[src/rtl/urv_pipe_ctrl.sv]
// Pipeline control for uRV cores: per-stage stall/kill, branch shadow tracking,
// drain/halt sequencing for debug entry and saturating stall/branch counters.
//
//   state     | meaning
//   ----------+------------------------------------------------------------
//   ST_RUN    | normal operation, fetch enabled
//   ST_DRAIN  | fetch stopped, waiting for the pipe and branch shadow to empty
//   ST_HALTED | pipe empty, core halted until resume_i
module urv_pipe_ctrl #(
  parameter int g_num_stages    = 4,
  parameter int g_bra_stage     = 2,
  parameter int g_drain_timeout = 64,
  parameter int g_perf_width    = 32
) (
  input  logic                    clk_i,
  input  logic                    rst_i,
  input  logic [g_num_stages-1:0] stall_req_i,
  input  logic [g_num_stages-1:0] stage_valid_i,
  input  logic                    bra_i,
  input  logic                    halt_req_i,
  input  logic                    resume_i,
  input  logic                    perf_clr_i,
  output logic [g_num_stages-1:0] stall_o,
  output logic [g_num_stages-1:0] kill_o,
  output logic                    fetch_en_o,
  output logic                    halted_o,
  output logic                    drain_err_o,
  output logic [g_perf_width-1:0] stall_cnt_o,
  output logic [g_perf_width-1:0] bra_cnt_o
);

  localparam int N  = g_num_stages;
  localparam int B  = g_bra_stage;
  localparam int W  = g_perf_width;
  localparam int TW = $clog2(g_drain_timeout + 1);
  localparam logic [TW-1:0] TMR_LOAD = TW'(g_drain_timeout - 1);

  typedef enum logic [1:0] {
    ST_RUN    = 2'd0,
    ST_DRAIN  = 2'd1,
    ST_HALTED = 2'd2
  } state_t;

  state_t          state_q;
  state_t          state_nxt;
  logic [B-1:0]    sh_q;
  logic [TW-1:0]   tmr_q;
  logic            tmr_tc;
  logic            drain_err_q;
  logic            pipe_empty;
  logic            stall_inc;
  logic            bra_acc;
  logic [W-1:0]    stall_cnt_q;
  logic [W-1:0]    bra_cnt_q;

  // Any request downstream stalls a stage; stages below B ignore their own request.
  always_comb begin
    logic above;
    above   = 1'b0;
    stall_o = '0;
    for (int i = N - 1; i >= 0; i--) begin
      stall_o[i] = above | (stall_req_i[i] & (i >= B));
      above      = above | stall_req_i[i];
    end
  end

  // Stage i is killed while any branch of age <= i is still in the shadow.
  always_comb begin
    logic shadow_any;
    shadow_any = 1'b0;
    kill_o     = '0;
    for (int i = 1; i <= B; i++) begin
      shadow_any = shadow_any | sh_q[i-1];
      kill_o[i]  = bra_i | shadow_any;
    end
  end

  always_ff @(posedge clk_i or posedge rst_i) begin
    if (rst_i) begin
      sh_q <= '0;
    end else if (!stall_o[B]) begin
      sh_q <= B'({sh_q, bra_i});
    end
  end

  assign pipe_empty = (stage_valid_i == '0) && (sh_q == '0);
  assign tmr_tc     = (tmr_q == '0);

  always_ff @(posedge clk_i or posedge rst_i) begin
    if (rst_i) begin
      state_q <= ST_RUN;
    end else begin
      state_q <= state_nxt;
    end
  end

  always_comb begin
    state_nxt = state_q;
    case (state_q)
      ST_RUN: begin
        if (halt_req_i) begin
          state_nxt = ST_DRAIN;
        end
      end
      ST_DRAIN: begin
        if (pipe_empty || tmr_tc) begin
          state_nxt = ST_HALTED;
        end
      end
      ST_HALTED: begin
        if (resume_i && !halt_req_i) begin
          state_nxt = ST_RUN;
        end
      end
      default: state_nxt = ST_RUN;
    endcase
  end

  always_comb begin
    fetch_en_o = (state_q == ST_RUN);
    halted_o   = (state_q == ST_HALTED);
  end

  // An empty pipe on the terminal-count cycle still counts as a clean drain.
  always_ff @(posedge clk_i or posedge rst_i) begin
    if (rst_i) begin
      tmr_q       <= '0;
      drain_err_q <= 1'b0;
    end else if (state_q == ST_RUN && halt_req_i) begin
      tmr_q       <= TMR_LOAD;
      drain_err_q <= 1'b0;
    end else if (state_q == ST_DRAIN) begin
      if (!pipe_empty && tmr_tc) begin
        drain_err_q <= 1'b1;
      end
      if (!tmr_tc) begin
        tmr_q <= tmr_q - TW'(1);
      end
    end
  end

  assign drain_err_o = drain_err_q;

  assign stall_inc = (state_q == ST_RUN) & stall_o[0];
  assign bra_acc   = bra_i & ~stall_o[B];

  always_ff @(posedge clk_i or posedge rst_i) begin
    if (rst_i) begin
      stall_cnt_q <= '0;
      bra_cnt_q   <= '0;
    end else if (perf_clr_i) begin
      stall_cnt_q <= '0;
      bra_cnt_q   <= '0;
    end else begin
      if (stall_inc && (stall_cnt_q != '1)) begin
        stall_cnt_q <= stall_cnt_q + W'(1);
      end
      if (bra_acc && (bra_cnt_q != '1)) begin
        bra_cnt_q <= bra_cnt_q + W'(1);
      end
    end
  end

  assign stall_cnt_o = stall_cnt_q;
  assign bra_cnt_o   = bra_cnt_q;

endmodule

[config.mk]
export PLATFORM = asap7
export DESIGN_NAME = urv_pipe_ctrl
export DESIGN_NICKNAME = d
export VERILOG_FILES = /design/src/rtl/urv_pipe_ctrl.sv
export SDC_FILE = /design/constraint.sdc
export NUM_CORES = 1
export LEC_CHECK = 0
export BUFFER_PORTS_ARGS = -buffer_cell BUFx3_ASAP7_75t_R
export CAP_MARGIN = 20
export CORE_ASPECT_RATIO = 0.5
export CORE_UTILIZATION = 45
export CORNER = BC
export CTS_BUF_LIST = BUFx8_ASAP7_75t_R
export DETAILED_ROUTE_END_ITERATION = 6
export HOLD_SLACK_MARGIN = 2.0
export PLACE_DENSITY = 0.68
export REMOVE_ABC_BUFFERS = 1
export SLEW_MARGIN = 20
export SYNTH_ARGS = -nofsm -noshare
export SYNTH_HDL_FRONTEND = slang
export SYNTH_SLANG_ARGS = --single-unit
[constraint.sdc]
# times in ps, capacitances in fF
create_clock -name clk_i -period 420 [get_ports clk_i]
set_clock_uncertainty 15 [all_clocks]
set_input_delay 63 -clock clk_i [delete_from_list [all_inputs] [get_ports clk_i]]
set_output_delay 63 -clock clk_i [all_outputs]
set_load 5 [all_outputs]
==> results.json, run 1 <==
{
  "wirelength_m2_um": 496,
  "clock_latency_ps": 41,
  "postSynthAreaPerCell_um2": 0.138,
  "dieArea_um2": 201,
  "synth_area_um2": 65.5,
  "detail_route.drc_violations": 0,
  "post-synth-top-area-cell": "DFFASRHQNx1_ASAP7_75t_R",
  "reported_max_cap_violation_count": 0,
  "floorplan.initialDensity_pct": 46.0,
  "critical_path_class": "flip-flop to flip-flop",
  "post-route-period-util_pct": 71.5,
  "yosysWarningCount": 1,
  "max_freq_mhz": 3330,
  "post_route_setup_slack_ps": 120,
  "slew_viol_final": 0,
  "final_period_minus_worst_setup_slack_ps": 300,
  "kind_of_start_point_of_the_critical_path": "flip-flop",
  "floorplan.rows": 31,
  "core_area_um2": 142,
  "most-common-layout-cells": "BUFx3_ASAP7_75t_R (87), INVx1_ASAP7_75t_R (80), DFFASRHQNx1_ASAP7_75t_R (76), TIEHIx1_ASAP7_75t_R (76), OR3x1_ASAP7_75t_R (31)",
  "arrival_ps": 313,
  "hold_start": "bra_i",
  "cts.repair_timing.setup_buffer_count": 0,
  "cts-resized-gates": 0,
  "num_ports": 89,
  "clk_path_buf_depth": 2,
  "post-dp-hpwl_um": 940,
  "power.ir.vdd_worst_uv": 2120,
  "yosys-top-cells-area": "DFFASRHQNx1_ASAP7_75t_R (44%), INVx1_ASAP7_75t_R (5.4%), OR3x1_ASAP7_75t_R (4.1%)",
  "critical_path.endpoint_type": "flip-flop",
  "setup_tns_ps": 0,
  "ctsHoldBuffers": 0,
  "setup_viols_final": 0,
  "globalplace.congestion": 0.534,
  "die-width_um": 19.1,
  "layout_commonest_cell": "BUFx3_ASAP7_75t_R",
  "worstSetupStartpoint": "bra_cnt_o[0]$_DFFE_PP0P_",
  "clock_sinks": 76,
  "worst_slew_margin_rel_pct": 64.7,
  "tritoncts": "done",
  "first_global_vias": 4406,
  "cp.required_ps": 433,
  "area_growth_syn_to_layout_pct": 20.7,
  "grt_pass1_wl_um": 2090,
  "route.antenna.remaining_nets": 0,
  "r2r_setup_slack_ps": 120,
  "routed-via-count": 4923,
  "detail_route.wirelength_um": 1290,
  "run_status": "finished, final reports clean",
  "starting_drt_drc_count": 105,
  "drt-vias-per-instance": 7.09,
  "power.density_cell_area_nw_per_um2": 6880,
  "preCtsSetupSlack_ps": 124,
  "rsz0062_at_grt": "no",
  "synth_cell_types": 30,
  "grt_usage_pct": 7.98,
  "yosysTopAreaCellShare_pct": 44.0,
  "fp.dieH_um": 10.5,
  "power.leakage_uw": 0.0402,
  "m3_layer_wire_length_in_the_routed_design_um": 627,
  "antenna-diode-count": 0,
  "timing_hold_violations_final": 0,
  "globalRoute.totalOverflow": 0,
  "grt_start_max_net_pins": 32,
  "postSynthRegisterBits": 76,
  "fillers": 796,
  "detail_route.wl_per_cell_um": 1.86,
  "detailroute.wirelength.m4_um": 127,
  "numCtsBuffers": 9,
  "critical_path.max_fanout": 13,
  "timing.rr.start": "bra_cnt_o[0]$_DFFE_PP0P_",
  "nets_finish": 643,
  "final_layout_size_suffix_gt1_share_pct": 26.6,
  "ctsRootBufferMaster": "BUFx8_ASAP7_75t_R",
  "synth.yosys.seq_area_share_pct": 44.0,
  "port-buffer-count": 85,
  "ctsHtreeMaxLevel": 3,
  "holdCritPathClass": "input pin to flip-flop",
  "slew_at_the_pin_closest_to_its_max_slew_limit_ps": 113,
  "synthesis.instances": 476,
  "clk_transition_reported_paths_ps": 13,
  "drt_first_pass_iters": 3
}
metal layers:
layer  GRT usage [%]  share of wire (%)  vias to the layer above
M1                 -                  -                     1870
M2              18.6                 38                     2686
M3              15.5                 49                      301
M4              2.87                9.8                       66
M5              2.01                3.1                        0
M6                 0                  0                        0
M7                 0                  0                        -
sequential cells by signal, indices dropped and copies added, names as in the netlist:
name / count
state_q: 2
stall_cnt_o: 32
sh_q: 2
bra_cnt_o: 32
tmr_q: 7
drain_err_o: 1
final cells by class:
| type | count | area, um^2 | area share, % |
|---|---|---|---|
| multi-input combinational | 294 | 31.3 | 39.6 |
| sequential | 76 | 28.8 | 36.5 |
| timing repair buffer | 89 | 8.19 | 10.4 |
| inverter | 81 | 3.56 | 4.50 |
| tie | 78 | 3.41 | 4.32 |
| tap | 62 | 1.81 | 2.29 |
| clock buffer | 9 | 1.57 | 1.99 |
| clock inverter | 5 | 0.365 | 0.461 |
through the flow:
stage	utilization (%)	instance area, um^2	power (uW)	hold slack (ps)	std cells
after CTS	55.5	79.0	547	22.5	694
after global placement	53.7	76.5	341	27.3	678
after global routing	55.5	79.0	564	22.7	694
after detailed placement	54.1	77.1	344	27.5	680
final	55.5	79.0	544	23.0	694
after floorplan	-	67.1	310	24.8	529
critical path: stages (launching register included):
cell and delay, ps:
DFFASRHQNx1_ASAP7_75t_R 53, OR4x1_ASAP7_75t_R 51, OR4x1_ASAP7_75t_R 48, OR5x1_ASAP7_75t_R 67
XNOR2x2_ASAP7_75t_R 31, AND2x2_ASAP7_75t_R 14
Yosys cell counts, drive strengths merged:
| library cell | n |
|---|---|
| AND2 | 8 |
| AND3 | 29 |
| AND4 | 6 |
| AND5 | 7 |
| AO21 | 26 |
| AO31 | 3 |
| AO32 | 1 |
| AOI21 | 14 |
| AOI211 | 4 |
| BUF | 23 |
| DFFASRHQN | 76 |
| INV | 81 |
| NAND2 | 23 |
| NAND3 | 2 |
| NOR2 | 18 |
| NOR3 | 11 |
| OA21 | 14 |
| OA211 | 13 |
| OA31 | 3 |
| OAI21 | 22 |
| OR2 | 12 |
| OR3 | 31 |
| OR4 | 23 |
| OR5 | 14 |
| TIEHI | 1 |
| TIELO | 1 |
| XNOR2 | 5 |
| XOR2 | 5 |
where the power goes:
part	switching [uW]	internal, uW
clock network	102	103
registers	14.8	180
logic	90.8	53.4
total	207	337
worst paths after layout:
kind / to / cells past startpoint
min in group asynchronous: bra_cnt_o[30]$_DFFE_PP0P_ / 2
max in group asynchronous: stall_cnt_o[3]$_DFFE_PP0P_ / 3
worst min-delay path: sh_q[0]$_DFFE_PP0N_ / 2
worst max-delay path: bra_cnt_o[24]$_DFFE_PP0P_ / 5
worst min register to register: bra_cnt_o[31]$_DFFE_PP0P_ / 1
worst max register to register: bra_cnt_o[24]$_DFFE_PP0P_ / 5
cell families (layout without fill, tap and decap cells):
| kind of cell | after synthesis | in the layout | synth area share [%] |
|---|---|---|---|
| AOI/OAI and AO/OA | 100 | 100 | 17.7 |
| xor gates and xnor gates | 10 | 10 | 2.45 |
| buffers and inverters | 104 | 184 | 8.06 |
| DFF | 76 | 76 | 44.0 |
| other | 2 | 78 | 0.134 |
| and+or+nand+nor | 184 | 184 | 27.6 |
Power figures use the tool's default switching activity.
==> run 2, diff against run 1 <==
clock period = 300 ps   (was 420 ps; I/O delays follow)
==> results.json, run 2 (same netlist as run 1, synthesis figures left out) <==
{
  "run_status": "finished, final reports clean",
  "detail_route.wirelength_um": 1310,
  "core_area_um2": 142,
  "reg2regPathDepth": 5,
  "critical_path_class": "flip-flop to flip-flop",
  "grt_usage_pct": 8.17,
  "route.antenna.remaining_nets": 0,
  "kind_of_start_point_of_the_critical_path": "flip-flop",
  "globalRoute.totalOverflow": 0,
  "hold_start": "bra_i",
  "arrival_ps": 291,
  "final_layout_size_suffix_gt1_share_pct": 27.6,
  "setup_tns_ps": 0,
  "regToRegEndpoint": "stall_cnt_o[31]$_DFFE_PP0P_",
  "detail_route.drc_violations": 0,
  "m3_layer_wire_length_in_the_routed_design_um": 652,
  "antenna-diode-count": 0,
  "timing.rr.start": "stall_cnt_o[16]$_DFFE_PP0P_",
  "post-dp-hpwl_um": 962,
  "detailroute.wirelength.m4_um": 109,
  "holdCritPathClass": "input pin to flip-flop",
  "final_period_minus_worst_setup_slack_ps": 280,
  "worst_slew_margin_rel_pct": 66.8,
  "power.density_cell_area_nw_per_um2": 9720,
  "globalplace.congestion": 0.530,
  "ctsRootBufferMaster": "BUFx8_ASAP7_75t_R",
  "nets_finish": 653,
  "floorplan.initialDensity_pct": 46.0,
  "power.total_uw": 775,
  "layout_commonest_cell": "BUFx3_ASAP7_75t_R",
  "timing_hold_violations_final": 0,
  "clk_transition_reported_paths_ps": 13,
  "die-width_um": 19.1,
  "power.ir.vdd_worst_uv": 3540,
  "dieArea_um2": 201,
  "power.leakage_uw": 0.0414,
  "r2r_setup_slack_ps": 20,
  "critical_path.max_fanout": 7,
  "clk_path_buf_depth": 2,
  "drt_first_pass_iters": 4,
  "numCtsBuffers": 9,
  "ctsHtreeMaxLevel": 3,
  "fp.dieH_um": 10.5,
  "routed-via-count": 5006,
  "most-common-layout-cells": "BUFx3_ASAP7_75t_R (98), INVx1_ASAP7_75t_R (82), DFFASRHQNx1_ASAP7_75t_R (76), TIEHIx1_ASAP7_75t_R (76), OR3x1_ASAP7_75t_R (31)",
  "num_ports": 89,
  "reported_max_cap_violation_count": 0,
  "tritoncts": "done",
  "drt-vias-per-instance": 7.09,
  "cp.required_ps": 311,
  "first_global_vias": 4666,
  "cts.repair_timing.setup_buffer_count": 0,
  "slew_viol_final": 0,
  "clock_sinks": 76,
  "fillers": 823,
  "floorplan.rows": 31,
  "hold-path-endpoint": "sh_q[0]$_DFFE_PP0N_",
  "port-buffer-count": 85,
  "cts-resized-gates": 0,
  "topRoutingLayerUsed": "M5",
  "slew_at_the_pin_closest_to_its_max_slew_limit_ps": 106,
  "hold_path_depth": 2,
  "wirelength_m2_um": 508,
  "grt_pass1_wl_um": 2150,
  "grt_start_max_net_pins": 45,
  "clock_latency_ps": 42,
  "max_freq_mhz": 3570,
  "rsz0062_at_grt": "no",
  "post-route-period-util_pct": 93.4,
  "setup_viols_final": 0,
  "area_growth_syn_to_layout_pct": 21.8,
  "detail_route.wl_per_cell_um": 1.86,
  "ctsHoldBuffers": 0,
  "starting_drt_drc_count": 92,
  "critical_path.endpoint_type": "flip-flop"
}
[run 2: cell types whose count changed in the layout (fill, tap and decap cells not counted), sizes merged]
cell | before | now
BUF | 98 | 108
INV | 86 | 88
[run 2: through the flow]
stage               area, um^2  setup slack, ps  util (%)  hold WS, ps  cells
finish                    79.7             19.8      56.0         5.45    706
global route              79.7             17.3      56.0         3.83    706
CTS                       79.7             22.4      56.0         4.10    706
detailed placement        77.6             25.2      54.5         27.4    690
global placement          77.6             27.0      54.5         27.0    690
floorplan                 67.1             22.9         -         24.0    529
[run 2: critical path, stage by stage (launching register included)]
cell	delay (ps)
DFFASRHQNx1_ASAP7_75t_R	55
OR5x1_ASAP7_75t_R	42
OR5x2_ASAP7_75t_R	50
OR5x1_ASAP7_75t_R	53
OR5x1_ASAP7_75t_R	38
AOI21x1_ASAP7_75t_R	9
[run 2: layer usage]
layer | global-route usage, % | vias up
M1 | - | 1892
M2 | 18.3 | 2755
M3 | 16.6 | 292
M4 | 2.74 | 67
M5 | 2.20 | 0
M6 | 0 | 0
M7 | 0 | -
[run 2: how the worst max path moves through the flow]
stage,from,to,depth (start not counted)
global route,stall_cnt_o[12]$_DFFE_PP0P_,stall_cnt_o[31]$_DFFE_PP0P_,5
global placement,stall_cnt_o[19]$_DFFE_PP0P_,stall_cnt_o[31]$_DFFE_PP0P_,5
CTS,stall_cnt_o[16]$_DFFE_PP0P_,stall_cnt_o[31]$_DFFE_PP0P_,5
floorplan,bra_cnt_o[0]$_DFFE_PP0P_,bra_cnt_o[24]$_DFFE_PP0P_,5
detailed placement,stall_cnt_o[16]$_DFFE_PP0P_,stall_cnt_o[31]$_DFFE_PP0P_,5
finish,stall_cnt_o[16]$_DFFE_PP0P_,stall_cnt_o[31]$_DFFE_PP0P_,5
[run 2: layout make-up]
cell class | instances | area (um^2) | share of cell area [%]
clock buffer | 9 | 1.57 | 1.98
clock inverter | 7 | 0.539 | 0.677
inverter | 81 | 3.56 | 4.46
multi-input combinational | 294 | 31.3 | 39.3
sequential | 76 | 28.8 | 36.1
tap | 62 | 1.81 | 2.27
tie | 78 | 3.41 | 4.28
timing repair buffer | 99 | 8.72 | 10.9
[run 2: where the power goes]
group	total [uW]	leakage, uW	internal [uW]	switching (uW)
Sequential	273	0.00781	252	20.7
Combinational	202	0.0319	72.9	129
Clock	300	0.00174	148	152
==> run 3, diff against run 2 <==
CAP_MARGIN = 10   (was 20)
GPL_TIMING_DRIVEN = 0   (was unset)
==> results.json, run 3 (same netlist as run 1, synthesis figures left out) <==
{
  "port-buffer-count": 85,
  "worst_slew_margin_rel_pct": 65.5,
  "post-dp-hpwl_um": 943,
  "r2r_setup_slack_ps": 11,
  "top_usage_layer_grt": "M2",
  "detail_route.wl_per_cell_um": 1.88,
  "drt-vias-per-instance": 7.08,
  "regToRegEndpoint": "stall_cnt_o[31]$_DFFE_PP0P_",
  "placed_cells_incl_taps": 678,
  "preCtsSetupSlack_ps": -1.84,
  "power.ir.vdd_worst_uv": 3170,
  "fp.dieH_um": 10.5,
  "detail_route.wirelength_um": 1310,
  "kind_of_start_point_of_the_critical_path": "flip-flop",
  "dieArea_um2": 201,
  "layout_commonest_cell": "BUFx3_ASAP7_75t_R",
  "ctsHtreeMaxLevel": 3,
  "cts.repair_timing.setup_buffer_count": 0,
  "starting_drt_drc_count": 81,
  "globalplace.congestion": 0.533,
  "timing.rr.start": "stall_cnt_o[13]$_DFFE_PP0P_",
  "slew_at_the_pin_closest_to_its_max_slew_limit_ps": 111,
  "rsz0062_at_grt": "no",
  "final_layout_size_suffix_gt1_share_pct": 26.7,
  "antenna-diode-count": 0,
  "die-width_um": 19.1,
  "gr_m2_demand_resource_pct": 18.3,
  "timing_hold_violations_final": 0,
  "fin_cells": 694,
  "num_ports": 89,
  "area_growth_syn_to_layout_pct": 21.4,
  "most-common-layout-cells": "BUFx3_ASAP7_75t_R (85), INVx1_ASAP7_75t_R (81), DFFASRHQNx1_ASAP7_75t_R (76), TIEHIx1_ASAP7_75t_R (76), OR3x1_ASAP7_75t_R (31)",
  "max_freq_mhz": 3460,
  "globalRoute.totalOverflow": 0,
  "m3_layer_wire_length_in_the_routed_design_um": 635,
  "holdWs_ps": 5.74,
  "routed-via-count": 4914,
  "tritoncts": "done",
  "core_area_um2": 142,
  "hold_start": "bra_i",
  "slew_viol_final": 0,
  "fillers": 831,
  "grt_pass1_wl_um": 2110,
  "critical_path_class": "flip-flop to flip-flop",
  "post_route_setup_slack_ps": 10.9,
  "ctsHoldBuffers": 0,
  "reported_max_cap_violation_count": 0,
  "nets_finish": 643,
  "cts-resized-gates": 0,
  "clock_latency_ps": 42,
  "holdCritPathClass": "input pin to flip-flop",
  "clk_transition_reported_paths_ps": 12,
  "clk_path_buf_depth": 2,
  "postLayoutCoreUtil_pct": 55.8,
  "first_global_vias": 4515,
  "hold-path-endpoint": "sh_q[0]$_DFFE_PP0N_",
  "numCtsBuffers": 9,
  "floorplan.rows": 31,
  "post-route-period-util_pct": 96.4,
  "grt_usage_pct": 8.04,
  "detailroute.wirelength.m4_um": 122,
  "final_period_minus_worst_setup_slack_ps": 289,
  "cp.required_ps": 311,
  "power.density_cell_area_nw_per_um2": 9640,
  "run_status": "finished, final reports clean",
  "floorplan.initialDensity_pct": 46.0,
  "clock_sinks": 76,
  "drt_first_pass_iters": 6,
  "reg2regPathDepth": 5,
  "setup_viols_final": 0,
  "grt_start_max_net_pins": 47,
  "grt_util_m4_pct": 2.66,
  "critical_path.max_fanout": 9,
  "route.antenna.remaining_nets": 0,
  "power.leakage_uw": 0.0406,
  "global_route.usage.m3_pct": 16.1,
  "hold_path_depth": 2,
  "ctsRootBufferMaster": "BUFx8_ASAP7_75t_R",
  "arrival_ps": 300,
  "wirelength_m2_um": 501,
  "power.total_uw": 766,
  "critical_path.endpoint_type": "flip-flop",
  "detail_route.drc_violations": 0
}
[run 3: cell types whose count changed in the layout (fill, tap and decap cells not counted), sizes merged]
| cell | change |
|---|---|
| BUF | -9 |
| INV | -3 |
[run 3: final cells by class]
| class | instances | area [um^2] | area share, % |
|---|---|---|---|
| tie cells | 78 | 3.41 | 4.29 |
| clock buffers | 10 | 1.75 | 2.20 |
| well taps | 62 | 1.81 | 2.28 |
| flip-flops and latches | 76 | 28.8 | 36.3 |
| clock inverters | 4 | 0.219 | 0.275 |
| multi-input cells | 294 | 31.4 | 39.6 |
| repair buffers | 89 | 8.46 | 10.6 |
| inverters | 81 | 3.56 | 4.48 |
[run 3: critical path, cell delays in order, from the launching register on]
cell and delay, ps:
DFFASRHQNx1_ASAP7_75t_R 55, OR4x1_ASAP7_75t_R 41, OR4x1_ASAP7_75t_R 55, OR5x1_ASAP7_75t_R 57, OR5x1_ASAP7_75t_R 38, AOI21x1_ASAP7_75t_R 10
[run 3: worst max-delay path by stage]
stage / from / to / slack (ps)
after floorplan: bra_cnt_o[0]$_DFFE_PP0P_ / bra_cnt_o[24]$_DFFE_PP0P_ / 23
after global placement: perf_clr_i / bra_cnt_o[9]$_DFFE_PP0P_ / -1
after detailed placement: perf_clr_i / bra_cnt_o[9]$_DFFE_PP0P_ / -2
after CTS: bra_cnt_o[0]$_DFFE_PP0P_ / bra_cnt_o[24]$_DFFE_PP0P_ / 2
after global routing: bra_cnt_o[0]$_DFFE_PP0P_ / bra_cnt_o[24]$_DFFE_PP0P_ / 6
final: stall_cnt_o[13]$_DFFE_PP0P_ / stall_cnt_o[31]$_DFFE_PP0P_ / 11
[run 3: layer usage]
metal | vias to the layer above | share of wire, %
M4 | 71 | 9.3
M3 | 296 | 49
M2 | 2677 | 38
M6 | 0 | 0
M1 | 1870 | -
M5 | 0 | 3.7
M7 | - | 0
[run 3: report_power, final]
group	internal, uW	switching, uW	total, uW
combinational	76.2	128	204
sequential	253	20.8	274
clock	154	134	288
[run 3: metrics by stage]
stage,setup TNS (ps),area (um^2)
floorplan,0,67.1
global placement,-2.76,76.3
detailed placement,-9.34,76.9
CTS,0,78.9
global route,0,79.4
finish,0,79.4
